<file path="config.mk">
export PLATFORM = asap7
export DESIGN_NAME = uart_imem_loader_flat
export DESIGN_NICKNAME = d
export VERILOG_FILES = /design/src/rtl/uart_imem_loader_if.sv /design/src/rtl/uart_imem_loader.sv /design/src/flat_wrapper.sv
export SDC_FILE = /design/constraint.sdc
export NUM_CORES = 1
export LEC_CHECK = 0
export BUFFER_PORTS_ARGS = -buffer_cell BUFx2_ASAP7_75t_R
export CAP_MARGIN = 0
export CORE_UTILIZATION = 54
export CORNER = WC
export DETAILED_ROUTE_END_ITERATION = 12
export PLACE_DENSITY = 0.88
export SYNTH_ARGS = -nofsm -noshare
export SYNTH_HDL_FRONTEND = slang
export SYNTH_SLANG_ARGS = --single-unit
</file>
<file path="constraint.sdc">
# times in ps, capacitances in fF
create_clock -name clk -period 690 [get_ports clk]
set_input_delay 103.5 -clock clk [delete_from_list [all_inputs] [get_ports clk]]
set_output_delay 103.5 -clock clk [all_outputs]
set_load 2 [all_outputs]
</file>
<file path="src/rtl/uart_imem_loader_if.sv">
// Handshake bundle between the UART byte stream, the instruction memory write port
// and the boot-status outputs of uart_imem_loader.
interface uart_imem_loader_if #(
  parameter int ADDR_W = 8
);
  logic              load_en;
  logic              rx_valid;
  logic [7:0]        rx_data;
  logic              rx_break;
  logic              imem_we;
  logic [ADDR_W-1:0] imem_addr;
  logic [31:0]       imem_wdata;
  logic              core_rstn;
  logic              write_done;
  logic              overflow;
  logic [ADDR_W:0]   word_count;

  modport master (
    output load_en, rx_valid, rx_data, rx_break,
    input  imem_we, imem_addr, imem_wdata, core_rstn, write_done, overflow, word_count
  );

  modport slave (
    input  load_en, rx_valid, rx_data, rx_break,
    output imem_we, imem_addr, imem_wdata, core_rstn, write_done, overflow, word_count
  );
endinterface

</file>
<file path="src/rtl/uart_imem_loader.sv">
// Boot loader: packs UART bytes little-endian into 32-bit words, writes them to IMEM and
// releases the core on a 0xFFFFFFFF terminator. Define LOADER_TIMEOUT_EN for the inter-byte timeout.
module uart_imem_loader #(
  parameter int ADDR_W         = 8,
  parameter int TIMEOUT_CYCLES = 1000000
) (
  input  logic             clk,
  input  logic             resetn,
  uart_imem_loader_if.slave bus
);

  typedef enum logic [1:0] {S_IDLE, S_LOAD, S_DONE} state_t;

  state_t            r_state;
  logic [1:0]        r_idx;
  logic [31:0]       r_word;
  logic [ADDR_W-1:0] r_addr;
  logic [ADDR_W:0]   r_count;
  logic              r_we;
  logic [31:0]       r_wdata;
  logic              r_write_done;
  logic              r_overflow;

  logic [31:0]       w_word;
  logic              w_last_addr;
  logic              w_restart;

  if (TIMEOUT_CYCLES < 1) begin : g_bad_cfg
    $error("uart_imem_loader: TIMEOUT_CYCLES must be at least 1");
  end

`ifdef LOADER_TIMEOUT_EN
  localparam int TO_W = $clog2(TIMEOUT_CYCLES + 1);
  localparam logic [TO_W-1:0] TO_LAST = TO_W'(TIMEOUT_CYCLES - 1);
  logic [TO_W-1:0] r_to_cnt;
`endif

  always_comb begin
    w_word = r_word;
    case (r_idx)
      2'd0:    w_word[7:0]   = bus.rx_data;
      2'd1:    w_word[15:8]  = bus.rx_data;
      2'd2:    w_word[23:16] = bus.rx_data;
      default: w_word[31:24] = bus.rx_data;
    endcase
  end

  assign w_last_addr = (r_addr == {ADDR_W{1'b1}});
  assign w_restart   = (r_state == S_IDLE) && bus.load_en;

  always_ff @(posedge clk or negedge resetn) begin
    if (!resetn) begin
      r_state      <= S_IDLE;
      r_idx        <= 2'd0;
      r_word       <= 32'd0;
      r_addr       <= '0;
      r_count      <= '0;
      r_we         <= 1'b0;
      r_wdata      <= 32'd0;
      r_write_done <= 1'b0;
      r_overflow   <= 1'b0;
`ifdef LOADER_TIMEOUT_EN
      r_to_cnt     <= '0;
`endif
    end else begin
      r_we <= 1'b0;
      case (r_state)
        S_IDLE: begin
          if (bus.load_en) begin
            r_state <= S_LOAD;
            r_idx   <= 2'd0;
            r_word  <= 32'd0;
            r_addr  <= '0;
            r_count <= '0;
          end
        end
        S_LOAD: begin
          if (!bus.load_en) begin
            r_state <= S_IDLE;
            r_idx   <= 2'd0;
            r_word  <= 32'd0;
          end else if (bus.rx_break) begin
            // A break outranks a byte arriving in the same cycle.
            r_idx <= 2'd0;
          end else if (bus.rx_valid) begin
            r_word <= w_word;
            r_idx  <= r_idx + 2'd1;
            if (r_idx == 2'd3) begin
              if (w_word == 32'hFFFF_FFFF) begin
                r_state      <= S_DONE;
                r_write_done <= 1'b1;
              end else begin
                r_we    <= 1'b1;
                r_wdata <= w_word;
              end
            end
`ifdef LOADER_TIMEOUT_EN
          end else if (r_idx != 2'd0 && r_to_cnt == TO_LAST) begin
            r_idx <= 2'd0;
`endif
          end
        end
        default: ;
      endcase

      // Address and count advance at the end of the write-strobe cycle, so the
      // strobe sees a stable address; a restart into LOAD clears them instead.
      if (r_we && !w_restart) begin
        r_count <= r_count + 1'b1;
        if (!w_last_addr) begin
          r_addr <= r_addr + 1'b1;
        end else if (r_state == S_LOAD) begin
          r_overflow <= 1'b1;
          r_state    <= S_DONE;
        end
      end

`ifdef LOADER_TIMEOUT_EN
      if (r_state != S_LOAD || r_idx == 2'd0 || bus.rx_break || bus.rx_valid || r_to_cnt == TO_LAST) begin
        r_to_cnt <= '0;
      end else begin
        r_to_cnt <= r_to_cnt + 1'b1;
      end
`endif
    end
  end

  assign bus.imem_we    = r_we;
  assign bus.imem_addr  = r_addr;
  assign bus.imem_wdata = r_wdata;
  assign bus.core_rstn  = r_write_done;
  assign bus.write_done = r_write_done;
  assign bus.overflow   = r_overflow;
  assign bus.word_count = r_count;

endmodule
</file>
<file path="src/flat_wrapper.sv">
// flat-port wrapper written by rule: the top's interface ports become plain ports
module uart_imem_loader_flat 
#(
  parameter int ADDR_W         = 8,
  parameter int TIMEOUT_CYCLES = 1000000
)
  (clk, resetn, bus_load_en, bus_rx_valid, bus_rx_data, bus_rx_break, bus_imem_we, bus_imem_addr, bus_imem_wdata, bus_core_rstn, bus_write_done, bus_overflow, bus_word_count);
  uart_imem_loader_if #(.ADDR_W(ADDR_W)) bus_i ();
  input  logic clk;
  input  logic resetn;
  input wire logic [$bits(bus_i.load_en)-1:0] bus_load_en;
  input wire logic [$bits(bus_i.rx_valid)-1:0] bus_rx_valid;
  input wire logic [$bits(bus_i.rx_data)-1:0] bus_rx_data;
  input wire logic [$bits(bus_i.rx_break)-1:0] bus_rx_break;
  output wire logic [$bits(bus_i.imem_we)-1:0] bus_imem_we;
  output wire logic [$bits(bus_i.imem_addr)-1:0] bus_imem_addr;
  output wire logic [$bits(bus_i.imem_wdata)-1:0] bus_imem_wdata;
  output wire logic [$bits(bus_i.core_rstn)-1:0] bus_core_rstn;
  output wire logic [$bits(bus_i.write_done)-1:0] bus_write_done;
  output wire logic [$bits(bus_i.overflow)-1:0] bus_overflow;
  output wire logic [$bits(bus_i.word_count)-1:0] bus_word_count;
  assign bus_i.load_en = bus_load_en;
  assign bus_i.rx_valid = bus_rx_valid;
  assign bus_i.rx_data = bus_rx_data;
  assign bus_i.rx_break = bus_rx_break;
  assign bus_imem_we = bus_i.imem_we;
  assign bus_imem_addr = bus_i.imem_addr;
  assign bus_imem_wdata = bus_i.imem_wdata;
  assign bus_core_rstn = bus_i.core_rstn;
  assign bus_write_done = bus_i.write_done;
  assign bus_overflow = bus_i.overflow;
  assign bus_word_count = bus_i.word_count;
  uart_imem_loader #(.ADDR_W(ADDR_W), .TIMEOUT_CYCLES(TIMEOUT_CYCLES)) u_core (.clk(clk), .resetn(resetn), .bus(bus_i));
endmodule
</file>
==> run_results.csv, run 1 <==
group,metric,value,unit
status,status,"finished clean",
timing,rsz0062_at_grt,"no",
clock_network,cts_max_level,3,
synth,synth.avg_cell_area,0.140,sq um
synth,ys_ff_latch,88,
floorplanning,io-pin-count,66,
grt,grt.m2_usage,22.3,%
timing,drv_slew,0,
grt,grt.busiest_layer,"M2",
grt,grt_overflow_total,0,
worst_setup_path,critPathKind,"flop to flop",
grt,grtUsagem3,19.5,%
drt,dr_total_vias,4822,
clock_network,cts-resized-gates,0,
floorplanning,die_x,13.1,um
clock_network,cts_buffers,9,
power_and_ir_drop,intPower,0.0000973,W
drt,routed_wl,1340,um
timing,fin_tns_setup,0,ps
synth,yosysUniqueCellTypes,31,
timing,timing.final.crit_period,648,ps
grt,grt_pass1_vias,4388,
final_layout,final_common_cell,"INVx1",
place,place_inst,682,
synth,syn_inst,476,
final_layout,regArea,33.4,sq um
synth,ys.flop_type,"DFFASRHQNx1",
drt,drc,0,
timing,worst_slew_pin_slew,294,ps
final_layout,fin_nets,626,
drt,via_per_inst,6.92,
clock_network,clockBufferDepth,2,
grt,grt_use_m4,2.78,%
synth,yosys_warnings,1,
worst_setup_path,critPathMaxFanout,31,
worst_setup_path,cp-end-kind,"flop",
synth,syn-cell-area,66.7,sq um
place,hpwl,992,um
timing,skew,7.24,ps
floorplanning,start_util,55.8,%
clock_network,cts_setup_buffers,0,
hold_path,hold_class,"input pin to asynchronous set/reset pin",
power_and_ir_drop,pwr-share-comb,6.6,%
clock_network,cts_root_buf,"BUFx4",
timing,fin_crit_sh,93.8,%
power_and_ir_drop,power_frac_clock,46.6,%
run,max_cap_viol_count,0,
floorplanning,dieArea,172,sq um
floorplanning,rows,40,
final_layout,layout_common_cells,"94 x INVx1, 88 x DFFASRHQNx1, 88 x TIEHIx1",
timing,max_freq,1.54,GHz
power_and_ir_drop,sw_frac_of_total,30.3,%
clock_network,cts_tree,"built",
place,dpl-instance-area,75.4,sq um
synth,synth.yosys.seq_area_share,50.0,%
timing,setup_viol,0,
place,io_buffers,65,
final_layout,layout-drive-gt1-share,27.2,%
final_layout,final_cells,697,
drt,routedWlPerCell,1.92,um
clock_network,path_clk_slew,36,ps
power_and_ir_drop,powerDensity,1830,mW/mm^2
final_layout,multi_input_area,26.2,sq um
clock_network,cts_sinks,88,
final_layout,area_growth,15.4,%
timing,fin_hold_ws,47.0,ps
drt,drt_first_pass_iters,4,
grt,grt_pass1_wl,2180,um
clock_network,holdBufCountCts,0,
drt,ant_nets,0,
timing,finalHoldViolations,0,
worst_setup_path,cp.arrival,733,ps
grt,grt_max_degree,73,
power_and_ir_drop,switchingPower,0.0000426,W
final_layout,diodes,0,
place,gp_congestion,0.577,
clock_network,clock_latency,93,ps
final_layout,stdcell_area,77.0,sq um
floorplanning,core_area,120,sq um
timing,relSlewSlack,8.25,%
power_and_ir_drop,max-vdd-ir-drop,1400,uV
worst_setup_path,cp-start-kind,"flop",
power_and_ir_drop,p_leak,833,nW
floorplanning,die_h,13.1,um
worst_setup_path,crit_required,775,ps
final_layout,fillerInstances,610,
drt,drtIter0Drc,152,
grt,grt_use_total,9.53,%
synth,synthArstFlopShare,100,%
power_and_ir_drop,seq_power_share,46.8,%
## critical path, stage by stage (launching register included)
cell and delay [ps]:
DFFASRHQNx1 153, INVx2 73, NAND2x1 73, AO21x1 50, AND5x1 62, AND5x2 61, AO21x2 37, INVx2 62
OA21x2 62
## final timing paths
path,startpoint,to,slack (ps),cells after the start
worst max-delay path,u_core.r_idx[1]$_DFFE_PN0P_,u_core.bus.imem_wdata[9]$_DFFE_PN0P_,42,8
worst min-delay path,resetn,u_core.bus.imem_addr[5]$_DFF_PN0_,47,1
worst max register to register,u_core.r_idx[1]$_DFFE_PN0P_,u_core.bus.imem_wdata[9]$_DFFE_PN0P_,42,8
worst min register to register,u_core.bus.overflow$_DFFE_PN0P_,u_core.bus.overflow$_DFFE_PN0P_,87,1
max in group asynchronous,resetn,u_core.bus.imem_wdata[2]$_DFFE_PN0P_,446,2
min in group clk,bus_rx_data[5],u_core.r_word[21]$_DFFE_PN0P_,53,2
## routing by layer
metal | up-vias | routed length, um
M7 | - | 0
M6 | 0 | 0
M5 | 0 | 28
M4 | 49 | 177
M3 | 404 | 683
M2 | 2609 | 448
M1 | 1760 | -
## sequential cells by signal (all words and copies together) (netlist names)
register,count
u_core.bus.imem_wdata,32
u_core.bus.imem_addr,8
u_core.bus.overflow,1
u_core.bus.core_rstn,1
u_core.r_state,2
u_core.bus.imem_we,1
u_core.r_idx,2
u_core.bus.word_count,9
u_core.r_word,32
## power groups by stage
stage	combinational [W]	sequential, W	clock [W]
floorplan	0.00000505	0.0000679	0
global placement	0.00000902	0.0000679	0
detailed placement	0.00000906	0.0000679	0
CTS	0.00000908	0.0000658	0.0000662
global route	0.0000100	0.0000657	0.0000698
finish	0.00000933	0.0000658	0.0000656
## kinds of logic (layout without fill, tap and decap cells)
logic type,Yosys count,in the layout,synth area share [%]
XOR/XNOR,4,4,0.962
AO/OA/AOI/OAI,121,121,19.8
AND/OR/NAND/NOR,132,132,18.6
other,1,88,0.0656
flip-flops,88,88,50.0
buffers and inverters,130,184,10.6
## through the flow
stage | utilization, % | total power, W | worst slack [ps]
2_1_floorplan | - | 0.0000730 | 170
3_3_place_gp | 63.1 | 0.0000769 | 75.4
3_5_place_dp | 63.1 | 0.0000770 | 61.4
4_1_cts | 64.4 | 0.000141 | 55.7
5_1_grt | 64.4 | 0.000146 | 30.2
6_report | 64.4 | 0.000141 | 42.4
## layout make-up
cell class | instances | area share, %
Tie cell | 88 | 5.00
Multi-Input combinational cell | 257 | 34.1
Clock buffer | 15 | 2.03
Inverter | 96 | 5.49
Timing Repair Buffer | 73 | 7.06
Sequential cell | 88 | 43.3
Tap cell | 80 | 3.03
## synth_stat cells, types with 2 or more instances
library cell,count,area (sq um)
INVx1,94,4.11
DFFASRHQNx1,88,33.4
OA21x2,35,3.57
AO21x1,31,2.71
BUFx2,28,2.04
AO22x1,26,3.41
AND3x1,24,2.10
NAND2x1,24,2.10
OR2x2,21,1.84
OR3x1,17,1.49
OR4x1,12,1.22
AND2x2,11,0.962
OAI21x1,11,1.28
AO32x1,10,1.17
AND4x1,8,0.816
NOR2x1,6,0.525
BUFx6f,5,0.729
OA211x2,4,0.467
AND5x1,3,0.350
XNOR2x2,3,0.481
AOI22x1,2,0.292
INVx2,2,0.117
NAND3x1,2,0.321
OR5x1,2,0.233
Note: power is estimated with default switching activity, not from simulation.
==> run 2: changes to the inputs <==
==> constraint.sdc (replaced) <==
# times in ps, capacitances in fF
create_clock -name clk -period 690 [get_ports clk]
set_input_delay 138 -clock clk [delete_from_list [all_inputs] [get_ports clk]]
set_output_delay 138 -clock clk [all_outputs]
set_load 2 [all_outputs]
==> run 2 against run 1 <==
Routed wire length rose by 0.67%. Sequential power barely moved. Via count barely moved. Power fell by 2.6%. Critical endpoint is now u_core.bus.imem_wdata[14]$_DFFE_PN0P_. Design area fell by 0.19%. Critical path type unchanged. Flip-flop and latch count did not move. Clock power fell by 5.5%. Die area did not move.
==> run_results.csv, run 2 (same netlist as run 1, synthesis figures left out) <==
group,metric,value,unit
grt,grt_pass1_vias,4518,
timing,worst_slew_pin_slew,240,ps
drt,wl_m4,176,um
grt,grt_overflow_total,0,
final_layout,layout_common_cells,"94 x INVx1, 88 x DFFASRHQNx1, 88 x TIEHIx1",
final_layout,final_common_cell,"INVx1",
worst_setup_path,cp-end-kind,"flop",
timing,fin_crit_sh,93.5,%
clock_network,cts_max_level,3,
hold_path,hold_class,"input pin to asynchronous set/reset pin",
worst_setup_path,rrSetupSlack,45,ps
clock_network,cts_tree,"built",
floorplanning,io-pin-count,66,
timing,timing.final.crit_period,645,ps
power_and_ir_drop,powerDensity,1790,mW/mm^2
worst_setup_path,crit_path_end,"u_core.bus.imem_wdata[14]$_DFFE_PN0P_",
clock_network,cts-resized-gates,0,
drt,drt_first_pass_iters,4,
worst_setup_path,rr_endpoint,"u_core.bus.imem_wdata[14]$_DFFE_PN0P_",
worst_setup_path,r2r-start,"u_core.r_idx[0]$_DFFE_PN0P_",
clock_network,cts_buffers,9,
place,hpwl,1010,um
floorplanning,die_x,13.1,um
floorplanning,core_area,120,sq um
power_and_ir_drop,power_frac_clock,45.2,%
drt,ant_nets,0,
clock_network,cts_setup_buffers,0,
power_and_ir_drop,pwr-share-comb,6.8,%
place,gp_congestion,0.579,
final_layout,fin_nets,628,
drt,routed_wl,1350,um
clock_network,clock_latency,93,ps
worst_setup_path,critPathMaxFanout,31,
final_layout,area_growth,15.2,%
floorplanning,dieArea,172,sq um
clock_network,cts_root_buf,"BUFx4",
timing,skew,6.04,ps
status,status,"finished clean",
timing,max_freq,1.55,GHz
worst_setup_path,crit_start,"u_core.r_idx[0]$_DFFE_PN0P_",
worst_setup_path,cp-start-kind,"flop",
floorplanning,start_util,55.8,%
floorplanning,rows,40,
final_layout,layout-drive-gt1-share,27.1,%
timing,relSlewSlack,24.9,%
power_and_ir_drop,max-vdd-ir-drop,1290,uV
timing,fin_tns_setup,0,ps
grt,grt_use_total,9.79,%
clock_network,clockBufferDepth,2,
final_layout,fillerInstances,617,
timing,rsz0062_at_grt,"no",
clock_network,cts_sinks,88,
timing,drv_slew,0,
drt,drc,0,
worst_setup_path,crit_required,777,ps
timing,setup_viol,0,
worst_setup_path,r2r_cells,8,
power_and_ir_drop,sw_frac_of_total,31.2,%
drt,routedWlPerCell,1.94,um
run,max_cap_viol_count,0,
power_and_ir_drop,finalPower,0.000137,W
power_and_ir_drop,p_leak,829,nW
drt,m2Wirelength,450,um
drt,via_per_inst,6.93,
worst_setup_path,cp.arrival,732,ps
grt,grt_pass1_wl,2220,um
power_and_ir_drop,switchingPower,0.0000429,W
timing,finalHoldViolations,0,
power_and_ir_drop,seq_power_share,48.0,%
grt,grt_max_degree,65,
place,io_buffers,65,
clock_network,holdBufCountCts,0,
drt,drtIter0Drc,150,
drt,m3WireLength,687,um
power_and_ir_drop,intPower,0.0000935,W
clock_network,path_clk_slew,36,ps
floorplanning,die_h,13.1,um
worst_setup_path,critPathKind,"flop to flop",
drt,dr_total_vias,4826,
final_layout,diodes,0,
## run 2: critical path: stages, from the launching register on
cell	delay [ps]
DFFASRHQNx1	127
INVx1	91
NAND2x1	71
AO21x1	51
AND5x1	65
AND5x2	62
AO21x2	38
INVx2	61
OA21x2	62
## run 2: how the worst min path moves through the flow
stage	startpoint	end	slack, ps	cells after the start
final	resetn	u_core.bus.imem_addr[5]$_DFF_PN0_	82	1
after detailed placement	u_core.bus.overflow$_DFFE_PN0P_	u_core.bus.overflow$_DFFE_PN0P_	83	1
after CTS	u_core.bus.overflow$_DFFE_PN0P_	u_core.bus.overflow$_DFFE_PN0P_	82	1
after global placement	u_core.bus.overflow$_DFFE_PN0P_	u_core.bus.overflow$_DFFE_PN0P_	83	1
after floorplan	u_core.bus.overflow$_DFFE_PN0P_	u_core.bus.overflow$_DFFE_PN0P_	78	1
after global routing	resetn	u_core.bus.imem_addr[5]$_DFF_PN0_	79	1
## run 2: through the flow
stage | std cells | hold slack [ps] | instance area, sq um | setup WS (ps) | utilization (%)
detailed placement | 684 | 82.8 | 75.5 | 57.0 | 63.1
floorplan | 563 | 78.3 | 70.5 | 157 | -
CTS | 696 | 82.4 | 76.8 | 53.3 | 64.3
global placement | 684 | 83.1 | 75.5 | 74.3 | 63.1
global route | 696 | 79.0 | 76.8 | 33.3 | 64.3
finish | 696 | 82.0 | 76.8 | 45.0 | 64.3
## run 2: power by group through the flow
stage | sequential, W | combinational [W] | clock (W)
2_1_floorplan | 0.0000679 | 0.00000505 | 0
3_3_place_gp | 0.0000679 | 0.00000902 | 0
3_5_place_dp | 0.0000679 | 0.00000908 | 0
4_1_cts | 0.0000658 | 0.00000909 | 0.0000625
5_1_grt | 0.0000657 | 0.0000100 | 0.0000660
6_report | 0.0000658 | 0.00000931 | 0.0000620
## run 2: layout make-up
cell class / count / area [sq um] / area share [%]
tap: 80 / 2.33 / 3.04
clock inverter: 1 / 0.0729 / 0.0949
clock buffer: 11 / 1.27 / 1.65
sequential: 88 / 33.4 / 43.4
tie: 88 / 3.85 / 5.01
inverter: 96 / 4.23 / 5.50
timing repair buffer: 75 / 5.51 / 7.17
multi-input combinational: 257 / 26.2 / 34.1
## run 2: metal layers
| layer | global-route usage [%] | up-vias | part of all wire (%) |
|---|---|---|---|
| M1 | - | 1761 | - |
| M6 | 0 | 0 | 0 |
| M3 | 19.5 | 410 | 51 |
| M2 | 22.6 | 2604 | 33 |
| M7 | 0 | - | 0 |
| M5 | 2.89 | 0 | 2.4 |
| M4 | 3.10 | 51 | 13 |
==> run 3: changes to the inputs <==
CORE_ASPECT_RATIO = 0.6   (was unset)
==> run 3 against run 2 <==
Via count up 1.1%. Power up 6.6%. Routed wire length up 3.0%. Design area down 0.38%. Register-to-register slack about the same. Sequential power about the same. Final cell count down 2.4%. First-iteration DRC count down 21%. Global-route usage up 0.19 points. Combinational power down 0.4%.
==> run_results.csv, run 3 (same netlist as run 1, synthesis figures left out) <==
group,metric,value,unit
worst_setup_path,critPathTopFamily,"simple AND/OR/NAND/NOR gates",
clock_network,clockBufferDepth,2,
drt,routedWlPerCell,2.04,um
hold_path,hold_class,"input pin to asynchronous set/reset pin",
drt,m2Wirelength,495,um
worst_setup_path,r2r-start,"u_core.r_idx[1]$_DFFE_PN0P_",
timing,relSlewSlack,11.1,%
floorplanning,rows,31,
worst_setup_path,cp-start-kind,"flop",
worst_setup_path,critPathKind,"flop to flop",
place,io_buffers,65,
final_layout,diodes,0,
final_layout,fin_nets,625,
floorplanning,start_util,55.7,%
timing,fin_tns_setup,0,ps
floorplanning,die_h,10.6,um
drt,m3WireLength,604,um
run,max_cap_viol_count,0,
final_layout,stdcell_area,76.5,sq um
timing,finalHoldViolations,0,
clock_network,holdBufCountCts,0,
clock_network,cts_max_level,3,
worst_setup_path,cp-end-kind,"flop",
timing,drv_slew,0,
grt,grt_max_degree,72,
final_layout,final_common_cell,"INVx1",
worst_setup_path,path_cells,"BUFx5, INVx2, NAND2x1, AO21x1, AND5x1, AND5x2, AO21x2, INVx2, OA21x2",
clock_network,clock_latency,97,ps
timing,max_freq,1.55,GHz
floorplanning,die_x,16.3,um
worst_setup_path,cpMaxStageDelayCell,"DFFASRHQNx1",
final_layout,layout_common_cells,"94 x INVx1, 88 x DFFASRHQNx1, 88 x TIEHIx1",
worst_setup_path,cp_num_cells,9,
power_and_ir_drop,max-vdd-ir-drop,1220,uV
place,dpl-instance-area,74.8,sq um
worst_setup_path,critPathMaxFanout,34,
grt,grt_use_total,9.97,%
place,gp_congestion,0.623,
drt,dr_total_vias,4878,
clock_network,cts-resized-gates,0,
drt,routed_wl,1390,um
drt,drc,0,
worst_setup_path,r2r_cells,9,
floorplanning,io-pin-count,66,
worst_setup_path,path_common_cell,"INVx2",
drt,drtIter0Drc,118,
clock_network,cts_root_buf,"BUFx4",
timing,skew,7.00,ps
worst_setup_path,rr_endpoint,"u_core.bus.imem_wdata[6]$_DFFE_PN0P_",
power_and_ir_drop,p_leak,834,nW
final_layout,area_growth,14.8,%
floorplanning,dieArea,173,sq um
drt,via_per_inst,7.18,
final_layout,layout-drive-gt1-share,27.2,%
timing,rsz0062_at_grt,"no",
place,hpwl,1050,um
drt,drt_first_pass_iters,4,
clock_network,cts_setup_buffers,0,
status,status,"finished clean",
worst_setup_path,cp.arrival,734,ps
floorplanning,core_area,120,sq um
timing,timing.final.crit_period,645,ps
clock_network,cts_buffers,9,
clock_network,cts_sinks,88,
drt,ant_nets,0,
timing,worst_slew_pin_slew,285,ps
grt,grt_pass1_vias,4305,
worst_setup_path,slowest_delay,88,ps
timing,setup_viol,0,
clock_network,path_clk_slew,40,ps
grt,grt_pass1_wl,2190,um
grt,grt_overflow_total,0,
power_and_ir_drop,powerDensity,1910,mW/mm^2
worst_setup_path,rrSetupSlack,45,ps
clock_network,cts_tree,"built",
drt,wl_m4,252,um
worst_setup_path,critPathBufInv,3,
worst_setup_path,crit_required,779,ps
timing,fin_crit_sh,93.5,%
[run 3: cell types whose count changed in the layout (fill, tap and decap cells not counted)]
cell and delta:
INVx3 -1, BUFx2 -3, INVx4 +4, BUFx3 -1, BUFx10 +1, BUFx5 +1, INVx6 +1, BUFx8 -1
[run 3: worst max-delay path by stage]
stage / start / endpoint / slack, ps
after global routing: u_core.r_idx[0]$_DFFE_PN0P_ / u_core.bus.imem_wdata[5]$_DFFE_PN0P_ / 28
after detailed placement: u_core.r_idx[0]$_DFFE_PN0P_ / u_core.bus.imem_wdata[6]$_DFFE_PN0P_ / 62
after global placement: u_core.r_idx[0]$_DFFE_PN0P_ / u_core.bus.imem_wdata[3]$_DFFE_PN0P_ / 76
after CTS: u_core.r_idx[0]$_DFFE_PN0P_ / u_core.bus.imem_wdata[6]$_DFFE_PN0P_ / 57
final: u_core.r_idx[1]$_DFFE_PN0P_ / u_core.bus.imem_wdata[6]$_DFFE_PN0P_ / 45
after floorplan: bus_rx_data[2] / u_core.bus.imem_wdata[1]$_DFFE_PN0P_ / 157
[run 3: cell type report]
cell class              count  area [sq um]
tie cells                  88          3.85
multi-input cells         257          26.2
flip-flops and latches     88          33.4
clock inverters             5         0.467
clock buffers              11          1.30
repair buffers             72          5.32
fillers                   606          43.2
well taps                  62          1.81
inverters                  96          4.23
[run 3: routing by layer]
layer	share of wire [%]	up-vias	GRT usage, %
M1	-	1759	-
M2	36	2599	25.6
M3	44	470	17.0
M4	18	50	4.65
M5	2.5	0	2.21
M6	0	0	0
M7	0	-	0
[run 3: metrics by stage]
step           total power [W]  util, %  instances  setup WS [ps]  hold WS [ps]
5_1_grt               0.000151     63.9        679           28.1          77.9
3_5_place_dp         0.0000770     62.4        663           61.9          83.5
3_3_place_gp         0.0000769     62.4        663           76.0          81.6
4_1_cts               0.000147     63.9        679           57.3          81.2
6_report              0.000146     63.9        679           44.8          78.1
2_1_floorplan        0.0000730        -        563            157          78.3
[run 3: report_power, final]
part | total [W] | internal, W | switching [W]
combinational | 0.00000927 | 0.00000130 | 0.00000734
sequential | 0.0000657 | 0.0000655 | 0
clock | 0.0000712 | 0.0000301 | 0.0000410
total | 0.000146 | 0.0000969 | 0.0000484
